## config.mk

```make
export PLATFORM = asap7
export DESIGN_NAME = layer_pwr_seq
export DESIGN_NICKNAME = d
export VERILOG_FILES = /design/src/rtl/layer_pwr_seq.sv
export SDC_FILE = /design/constraint.sdc
export NUM_CORES = 1
export LEC_CHECK = 0
export BUFFER_PORTS_ARGS = -buffer_cell BUFx2_ASAP7_75t_R
export CELL_PAD_IN_SITES_DETAIL_PLACEMENT = 2
export CELL_PAD_IN_SITES_GLOBAL_PLACEMENT = 2
export CORE_ASPECT_RATIO = 0.5
export CORE_MARGIN = 1
export CORE_UTILIZATION = 34
export CORNER = WC
export CTS_BUF_LIST = BUFx8_ASAP7_75t_R BUFx16f_ASAP7_75t_R
export DETAILED_ROUTE_END_ITERATION = 7
export PLACE_DENSITY = 0.79
export SLEW_MARGIN = 0
export SYNTH_ARGS = -nofsm -noshare
export SYNTH_HDL_FRONTEND = slang
export SYNTH_SLANG_ARGS = --single-unit
```

## constraint.sdc

```tcl
# times in ps, capacitances in fF
create_clock -name CLK -period 460 [get_ports CLK]
set_input_delay 69 -clock CLK [delete_from_list [all_inputs] [get_ports CLK]]
set_output_delay 69 -clock CLK [all_outputs]
set_load 10 [all_outputs]
```

## src/rtl/layer_pwr_seq.sv

```systemverilog
// Shared power sequencer for NUM_DOMAINS switchable domains; one wake or sleep sequence at a time.
// Optional build macro PWR_SEQ_INT_WAKE_EN adds INT_VECTOR as an extra wake source for INT_DOMAIN.
module layer_pwr_seq #(
  parameter int NUM_DOMAINS = 2,
  parameter int SEQ_DELAY   = 4,
  parameter int INT_DEPTH   = 13,
  parameter int INT_DOMAIN  = 0
) (
  input  logic                   CLK,
  input  logic                   RESET,
  input  logic [NUM_DOMAINS-1:0] WAKE_REQ,
  input  logic [NUM_DOMAINS-1:0] SLEEP_REQ,
`ifdef PWR_SEQ_INT_WAKE_EN
  input  logic [INT_DEPTH-1:0]   INT_VECTOR,
`endif
  output logic [NUM_DOMAINS-1:0] PWR_GATE,
  output logic [NUM_DOMAINS-1:0] CLK_HOLD,
  output logic [NUM_DOMAINS-1:0] RST_HOLD,
  output logic [NUM_DOMAINS-1:0] ISO,
  output logic [NUM_DOMAINS-1:0] DOMAIN_ON,
  output logic                   BUSY,
  output logic                   DONE,
  output logic [2:0]             DONE_ID
);

  localparam int CW = $clog2(SEQ_DELAY + 1);
  localparam logic [CW-1:0] LOAD = CW'(SEQ_DELAY - 1);

  if (INT_DOMAIN < 0 || INT_DOMAIN >= NUM_DOMAINS || INT_DEPTH < 1) begin : g_bad_cfg
    $error("layer_pwr_seq: INT_DOMAIN/INT_DEPTH out of range");
  end

  typedef enum logic [3:0] {
    IDLE, W_PWR, W_CLK, W_RST, W_ISO, S_ISO, S_RST, S_CLK, S_PWR
  } state_t;

  state_t                 state, state_nxt;
  logic [CW-1:0]          cnt, cnt_nxt;
  logic [NUM_DOMAINS-1:0] wake_eff, elig, sel_mask, cur_mask;
  logic                   sel_vld, sel_wake;
  logic [2:0]             sel_id;

  always_comb begin
    wake_eff = WAKE_REQ;
`ifdef PWR_SEQ_INT_WAKE_EN
    wake_eff[INT_DOMAIN] = WAKE_REQ[INT_DOMAIN] | (|INT_VECTOR);
`endif
    // A simultaneous wake request masks sleep, so an on domain asking for both stays put.
    elig = (wake_eff & ~DOMAIN_ON) | (SLEEP_REQ & ~wake_eff & DOMAIN_ON);
  end

  always_comb begin
    sel_vld  = 1'b0;
    sel_wake = 1'b0;
    sel_id   = 3'd0;
    sel_mask = '0;
    for (int i = NUM_DOMAINS - 1; i >= 0; i--) begin
      if (elig[i]) begin
        sel_vld     = 1'b1;
        sel_wake    = wake_eff[i];
        sel_id      = 3'(i);
        sel_mask    = '0;
        sel_mask[i] = 1'b1;
      end
    end
  end

  always_ff @(posedge CLK) begin
    if (RESET) begin
      state <= IDLE;
      cnt   <= '0;
    end else begin
      state <= state_nxt;
      cnt   <= cnt_nxt;
    end
  end

  always_comb begin
    state_nxt = state;
    cnt_nxt   = cnt;
    if (state == IDLE) begin
      if (sel_vld && !DONE) begin
        state_nxt = sel_wake ? W_PWR : S_ISO;
        cnt_nxt   = LOAD;
      end
    end else if (cnt != '0) begin
      cnt_nxt = cnt - 1'b1;
    end else begin
      cnt_nxt = LOAD;
      case (state)
        W_PWR:   state_nxt = W_CLK;
        W_CLK:   state_nxt = W_RST;
        W_RST:   state_nxt = W_ISO;
        S_ISO:   state_nxt = S_RST;
        S_RST:   state_nxt = S_CLK;
        S_CLK:   state_nxt = S_PWR;
        default: begin
          state_nxt = IDLE;
          cnt_nxt   = '0;
        end
      endcase
    end
  end

  assign BUSY = (state != IDLE);

  // Domain controls move only on the edge that enters a new state.
  always_ff @(posedge CLK) begin
    if (RESET) begin
      PWR_GATE  <= '1;
      CLK_HOLD  <= '1;
      RST_HOLD  <= '1;
      ISO       <= '1;
      DOMAIN_ON <= '0;
      DONE      <= 1'b0;
      DONE_ID   <= 3'd0;
      cur_mask  <= '0;
    end else begin
      DONE <= (state != IDLE) && (state_nxt == IDLE);
      if (state == IDLE && state_nxt != IDLE) begin
        cur_mask <= sel_mask;
        DONE_ID  <= sel_id;
      end
      if (state_nxt != state) begin
        case (state_nxt)
          W_PWR: PWR_GATE <= PWR_GATE & ~sel_mask;
          W_CLK: CLK_HOLD <= CLK_HOLD & ~cur_mask;
          W_RST: RST_HOLD <= RST_HOLD & ~cur_mask;
          W_ISO: ISO      <= ISO & ~cur_mask;
          S_ISO: begin
            ISO       <= ISO | sel_mask;
            DOMAIN_ON <= DOMAIN_ON & ~sel_mask;
          end
          S_RST: RST_HOLD <= RST_HOLD | cur_mask;
          S_CLK: CLK_HOLD <= CLK_HOLD | cur_mask;
          S_PWR: PWR_GATE <= PWR_GATE | cur_mask;
          default: if (state == W_ISO) DOMAIN_ON <= DOMAIN_ON | cur_mask;
        endcase
      end
    end
  end

endmodule

```

Yosys cells after proc, flatten, opt, wreduce, memory -nomap -nowiden

Cells that the tools add are included.

Register bits after elaboration: 23
Output and inout port bits: 15

Add/subtract/negate cells: 1
Equal/unequal tests: 17
Multiplexer cells: 23
Bitwise gates (word level): 19
Reductions and logical operators: 21

Operators with widths:

| kind                                                 | count |
|---|---|
| equality test 4 x 3 -> 1 bit (second input constant) | 8 |
| case mux 4 bit (6 select lines)                      | 1 |
| case mux 2 bit (2 select lines)                      | 5 |
| bitwise AND 2 bit                                    | 8 |
| equality test 4 x 2 -> 1 bit (second input constant) | 4 |
| two-way mux 3 bit                                    | 5 |
| two-way mux 4 bit                                    | 3 |
| OR 2 bit                                             | 6 |
| nonzero test 2 bit                                   | 5 |
| equality test 4 x 1 -> 1 bit (second input constant) | 2 |
| logical NOT 4 bit                                    | 2 |
| two-way mux 2 bit                                    | 4 |
| NOT 2 bit                                            | 4 |
| AND reduction 2 bit                                  | 4 |
| nonzero test 4 bit                                   | 2 |
| OR reduction 7 bit                                   | 1 |
| OR reduction 6 bit                                   | 1 |
| two-way mux 1 bit                                    | 5 |
| equality test 4 bit (second input constant)          | 1 |
| inequality test 4 bit                                | 1 |
| logical AND 1 bit                                    | 3 |
| AND reduction 3 bit                                  | 1 |
| nonzero test 3 bit                                   | 1 |
| subtractor 3 x 1 -> 3 bit (second input constant)    | 1 |
| other kinds (3)                                      | 3 |

Depth between registers and ports, before layout

Gate-level depths: netlist of the first run.

Word-level depth: 13
Depth in mapped cells: 8

Least setup slack after synthesis of the first run

Ideal clock, no wire load.

Path type: register to register
Start: register DOMAIN_ON[0]
End: register PWR_GATE[1]
Setup time: 30.0 ps
Arrival: 465.6 ps
Slack: -35.6 ps
Cell stages (with the launch flop): 7
Buffers on the path: 0
Period minus slack after synthesis: 495.6 ps
Cells stage by stage: DFFHQNx1 INVx1 AND3x1 OA31x2 AO31x2 OR4x1 AO221x2

Cells in the longest elaborated chain, start to end: 10
Elaborated cells on any way between the ends: 19
Those cells by class: 3 x eq/ne; 7 x mux; 6 x bitwise; 3 x reduce/logical

RTL lines:

| what                                                                | line   | RTL |
|---|---|---|
| from (decl)                                                         | 20     | `output logic [NUM_DOMAINS-1:0] DOMAIN_ON,` |
| from (signal assigned)                                              | 132    | `DOMAIN_ON <= DOMAIN_ON & ~sel_mask;` |
| from (signal assigned)                                              | 137    | `default: if (state == W_ISO) DOMAIN_ON <= DOMAIN_ON \| cur_mask;` |
| NOT 2 bit                                                           | 49     | `elig = (wake_eff & ~DOMAIN_ON) \| (SLEEP_REQ & ~wake_eff & DOMAIN_ON);` |
| bitwise AND 2 bit                                                   | 49     |  |
| OR 2 bit (*)                                                        | 49     |  |
| two-way mux 1 bit                                                   | 58     | `if (elig[i]) begin` |
| two-way mux 3 bit or logical AND 1 bit (tied branches)              | 83, 82 |  |
| two-way mux 4 bit                                                   | 82     | `if (sel_vld && !DONE) begin` |
| two-way mux 4 bit                                                   | 81     | `if (state == IDLE) begin` |
| equality test 4 bit or equality test 4 x 1 -> 1 bit (tied branches) | 125    | `case (state_nxt)` |
| nonzero test 2 bit (no source line)                                 | --     |  |
| AND reduction 2 bit (no source line)                                | --     |  |
| to (signal assigned)                                                | 126    | `W_PWR: PWR_GATE <= PWR_GATE & ~sel_mask;` |
| to (signal assigned)                                                | 136    | `S_PWR: PWR_GATE <= PWR_GATE \| cur_mask;` |
| to (decl)                                                           | 16     | `output logic [NUM_DOMAINS-1:0] PWR_GATE,` |

Every way passes the cells marked *; elsewhere a longest branch is shown, timed or not.
A chain may end at the register's enable or synchronous reset.

Worst setup path after layout of the first run

Start: register cnt[1]
End: register PWR_GATE[1]

Cells in the longest elaborated chain, start to end: 6
Elaborated cells on any way between the ends: 9
Those cells by class: 3 x eq/ne; 3 x mux; 3 x reduce/logical

RTL lines:

| what                                                                | line | RTL |
|---|---|---|
| from (decl)                                                         | 38   | `logic [CW-1:0] cnt, cnt_nxt;` |
| from (signal assigned)                                              | 74   | `cnt <= cnt_nxt;` |
| nonzero test 3 bit (*)                                              | 86   | `end else if (cnt != '0) begin` |
| two-way mux 4 bit (*)                                               | 86   |  |
| two-way mux 4 bit (*)                                               | 81   |  |
| equality test 4 bit or equality test 4 x 1 -> 1 bit (tied branches) | 125  |  |
| nonzero test 2 bit (no source line)                                 | --   |  |
| AND reduction 2 bit (no source line)                                | --   |  |

Marked as above.

==> results.ini, run 1 <==
[setup_path]
worstPathRequired_ps = 518
setup.worst_path.end_class = register
cpMaxStageDelayCell = DFFHQNx1
cp_cell_sequence = AND3x4, AND5x1, OR4x2, AO31x2, OR4x1, AO221x2
crit_buf_inv = 0
startpoint_type = register
cp_max_fo = 5
critical_path_class = reg2reg
ff2ff_path_depth = 6
crit_arrival_ps = 510
r2r_end = PWR_GATE[1]
max_stage_delay_ps = 112
path_delay_family = simple AND/OR/NAND/NOR gates
ff2ff_setup_slack_ps = 8
crit_cells = 6
r2r_start = cnt[1]

[final_layout]
layout_commonest_cell = BUFx2
antenna_cells = 0
drive_gt1_share_pct = 40.09
fin_util_pct = 41.56
area_growth_pct = 16.04
num-fill-cells = 395
finish.net_count = 219
final_cell_mix = 36 x BUFx2, 27 x INVx1, 20 x DFFHQNx1, 20 x NAND2x1, 16 x AO21x1

[synth]
ys_ff_latch = 20
synth_ff_type = DFFHQNx1
synth_cell_types = 40
yosysWarnings = 1
synth-seq-area-share_pct = 26.85
synth_top_cell_by_area = DFFHQNx1
avgSynthCellArea_um2 = 0.1214
synthTopCellsByArea = DFFHQNx1 27%, NAND2x1 8.1%, AO21x1 6.4%
synth_top_area_share_pct = 26.85
synth_cells = 179
synth_area_um2 = 21.72
synth-async-reset-ratio_pct = 0

[routing]
highest_layer = M5
initialDrtViolationCount = 20
routed_wl_um = 485
vias = 1675
postRouteAntennaNets = 0
first_pass_iters = 3
dr_wl_m4_um = 32
drc = 0
viasPerCell = 6.647
drt-wirelength-per-cell_um = 1.925
wl_m3_um = 222
wirelength_m2_um = 223

[timing]
slew_violations = 0
hold_viol = 0
setup_tns_ps = 0
fin_crit_sh_pct = 98.20
layout_min_cycle_time_ps = 451.7
tightest_slew_ps = 102.6
slew_headroom_pct = 67.93
rsz0062_at_grt = no
max_freq_ghz = 2.214
fin_skew_ps = 3.512
finalSetupViolCount = 0

[hold_path]
hold_path_startpoint = SLEEP_REQ[0]
hold_depth = 3
hp-class = in2reg
whs_endpoint = DOMAIN_ON[0]

[clocking]
clockBufferDepth = 2
cts_tree = done
clk_pin_slew_ps = 25
clk_latency_ps = 65
h-tree-depth = 1
cts-root-buf = BUFx8
numCtsBuffers = 3
cts.sinks = 20

[job]
maxCapViolCount = 0

[floorplanning]
die-area_um2 = 101.8
die_x_um = 13.30
coreArea_um2 = 60.65
io_pins = 21
die_h_um = 7.652
rows = 20
start_util_pct = 35.82

[status]
status = complete, no violations

[global_routing]
grt-ovfl-total = 0
grt.total_usage_pct = 6.078
grt_pass1_vias = 1673
grt_pass1_wl_um = 791
grt_max_degree = 14

[placed_design]
gp_routability_congestion = 0.5365
portBuffers = 18
hpwl_um = 395.7

[power]
ir_worst_vdd_mv = 4.386
leakagePower_nw = 294.8
powerDensity_nw_per_um2 = 11830

state kept, by name, indices dropped and copies added (netlist names):
signal and cells:
DONE 1, cur_mask 1, ISO 2, state 4, DOMAIN_ON 2, DONE_ID 1, CLK_HOLD 2, PWR_GATE 2
RST_HOLD 2, cnt 3
power breakdown:
| part | switching (mW) | internal, mW | total, mW | leakage, nW |
|---|---|---|---|---|
| Clock | 0.0141 | 0.0181 | 0.0322 | 11.0 |
| Sequential | 0.0121 | 0.0613 | 0.0734 | 59.1 |
| Combinational | 0.114 | 0.0786 | 0.193 | 225 |
| Total | 0.140 | 0.158 | 0.298 | 295 |
cell usage after synthesis (3+ instances only):
library cell and n:
OR3x1 4, BUFx2 5, INVx1 28, DFFHQNx1 20
AO21x1 16, NAND2x1 20, AND2x2 13, AO221x2 4
AND4x1 9, NOR2x1 5, AO31x2 5, OA21x2 6
AOI21x1 3, NAND3x1 3, OA211x2 3, AND3x1 5
metrics by stage:
stage | std cells | setup WS [ps] | hold WS (ps) | power (mW) | area (um2)
finish | 252 | 8.279 | 62.17 | 0.2982 | 25.21
global route | 252 | 1.837 | 66.04 | 0.3105 | 25.21
CTS | 251 | 5.425 | 63.92 | 0.2979 | 25.12
detailed placement | 247 | 6.699 | 110.7 | 0.2659 | 24.52
global placement | 247 | 13.10 | 109.0 | 0.2628 | 24.52
floorplan | 180 | -1.885 | 84.02 | 0.2408 | 21.78
worst max path at each step:
stage,startpoint,endpoint,slack [ps]
after floorplan,cnt[1],PWR_GATE[1],-2
after global placement,cnt[2],ISO[0],13
after detailed placement,cnt[2],ISO[0],7
after CTS,cnt[2],ISO[0],5
after global routing,state[1],PWR_GATE[1],2
final,cnt[1],PWR_GATE[1],8
metal layers:
layer  GRT usage (%)  vias up
M7                 0        -
M6                 0        0
M5             1.102        0
M4             2.176        8
M3             11.99       66
M2             14.28      919
M1                 -      682
layout make-up:
| cell class | count | area [um2] | area share, % |
|---|---|---|---|
| sequential | 20 | 5.832 | 23.13 |
| tie | 2 | 0.08748 | 0.3470 |
| clock buffer | 3 | 0.5249 | 2.082 |
| tap | 40 | 1.166 | 4.627 |
| timing repair buffer | 39 | 2.887 | 11.45 |
| inverter | 28 | 1.239 | 4.916 |
| clock inverter | 1 | 0.07290 | 0.2892 |
| multi-input combinational | 119 | 13.40 | 53.15 |
tightest hold or removal path, stage by stage:
cell and delay [ps]:
BUFx2 24, AND3x1 38, AOI211x1 16
repair_timing:
action / in CTS / in global routing
resized for setup: 0 / 1
endpoints found under the setup margin: 0 / 3
hold buffers: 0 / 0
setup buffers: 0 / 1
kinds of logic (layout without fill, tap and decap cells):
logic type,after synthesis,after routing,synth area share (%)
compound gates,47,47,28.19
xor+xnor,1,1,0.8054
buf+inv,39,71,11.28
flops,20,20,26.85
other cells,1,2,0.2013
simple gates,71,71,32.68
No activity file was read; power rests on OpenSTA's default activity.
==> inputs of run 2 (changes only) <==
Settings changed: CELL_PAD_IN_SITES_DETAIL_PLACEMENT 2 to 0.
==> results.ini, run 2 (same netlist as run 1, synthesis figures left out) <==
[power]
swShare_pct = 46.86
clkPwrFrac_pct = 10.9
powerDensity_nw_per_um2 = 11790
comb_power_share_pct = 64.2
intPower_mw = 0.1572
leakagePower_nw = 293.8
power_mw = 0.2963
power.switching_mw = 0.1388
seqPwrFrac_pct = 24.8
ir_worst_vdd_mv = 3.739

[routing]
initialDrtViolationCount = 17
viasPerCell = 6.538
drc = 0
first_pass_iters = 2
vias = 1641
postRouteAntennaNets = 0
routed_wl_um = 437
drt-wirelength-per-cell_um = 1.741

[final_layout]
drive_gt1_share_pct = 39.81
final_cell_mix = 35 x BUFx2, 27 x INVx1, 20 x DFFHQNx1, 20 x NAND2x1, 16 x AO21x1
area_growth_pct = 15.71
reg_top3 = state x4, cnt x3
finish.net_count = 218
top_register = state
antenna_cells = 0
fin_util_pct = 41.44
largest_reg_flops = 4
layout_commonest_cell = BUFx2

[global_routing]
grt-ovfl-total = 0
grt.total_usage_pct = 5.449
grt_max_degree = 14
grt_pass1_wl_um = 713
grt_pass1_vias = 1530

[status]
status = complete, no violations

[setup_path]
worstPathRequired_ps = 522
startpoint_type = register
critical_path_class = reg2reg
setup.worst_path.end_class = register
cp_max_fo = 5
crit_arrival_ps = 511

[placed_design]
hpwl_um = 345.1
gp_routability_congestion = 0.5365
portBuffers = 18

[clocking]
clk_latency_ps = 65
cts_tree = done
clockBufferDepth = 2
cts-root-buf = BUFx8
numCtsBuffers = 3
hold_buffers = 0
h-tree-depth = 1
postCtsSetupBuffers = 0
clk_pin_slew_ps = 25
cts.sinks = 20
cts-resized-gates = 0

[timing]
finalSetupViolCount = 0
slew_headroom_pct = 68.28
fin_skew_ps = 3.406
rsz0062_at_grt = no
layout_min_cycle_time_ps = 448.5
slew_violations = 0
hold_viol = 0
max_freq_ghz = 2.230
fin_crit_sh_pct = 97.50
tightest_slew_ps = 101.5

[floorplanning]
coreArea_um2 = 60.65
die_h_um = 7.652
start_util_pct = 35.82
rows = 20
io_pins = 21
die-area_um2 = 101.8
die_x_um = 13.30

[hold_path]
hp-class = in2reg

[job]
maxCapViolCount = 0

run 2: cell types whose count changed in the layout (fill, tap and decap cells not counted), sizes merged:
cell / delta
BUF: -1
run 2: cell type report:
cell class / instances / area (um2)
fill: 339 / 35.52
multi-input combinational: 119 / 13.40
sequential: 20 / 5.832
timing repair buffer: 38 / 2.814
inverter: 28 / 1.239
tap: 40 / 1.166
clock buffer: 3 / 0.5249
tie: 2 / 0.08748
clock inverter: 1 / 0.07290
run 2: through the flow:
step	worst slack [ps]	cell area (um2)	TNS, ps	hold WS [ps]	cells
3_5_place_dp	10.89	24.52	0	108.3	247
2_1_floorplan	-1.885	21.78	-1.885	84.02	180
3_3_place_gp	13.10	24.52	0	109.0	247
6_report	11.49	25.14	0	60.76	251
5_1_grt	2.334	25.14	0	63.35	251
4_1_cts	8.687	25.12	0	61.05	251
run 2: power groups by stage:
stage | clock (mW) | combinational [mW] | sequential, mW
after floorplan | 0 | 0.169 | 0.0718
after global placement | 0 | 0.188 | 0.0751
after detailed placement | 0 | 0.189 | 0.0752
after CTS | 0.0327 | 0.189 | 0.0736
after global routing | 0.0340 | 0.199 | 0.0745
final | 0.0324 | 0.190 | 0.0736
run 2: final timing paths:
path / end / cells past startpoint / from / slack (ps)
setup / recovery: PWR_GATE[1] / 7 / state[1] / 11
hold / removal: DOMAIN_ON[0] / 3 / SLEEP_REQ[0] / 61
setup reg to reg: PWR_GATE[1] / 7 / state[1] / 11
hold reg to reg: DOMAIN_ON[0] / 1 / DOMAIN_ON[0] / 109
run 2: worst max-delay path, cell delays in order (launching register included):
cell	delay (ps)
DFFHQNx1	95
BUFx3	45
AO31x2	30
OA211x2	55
OA221x2	59
XOR2x1	41
OR4x1	61
AO221x2	57
run 2: metal layers:
| metal | global-route usage, % | routed length, um | vias to the layer above |
|---|---|---|---|
| M5 | 1.059 | 7 | 0 |
| M4 | 2.370 | 38 | 10 |
| M2 | 13.96 | 214 | 882 |
| M7 | 0 | 0 | - |
| M6 | 0 | 0 | 0 |
| M3 | 9.317 | 176 | 68 |
| M1 | - | - | 681 |
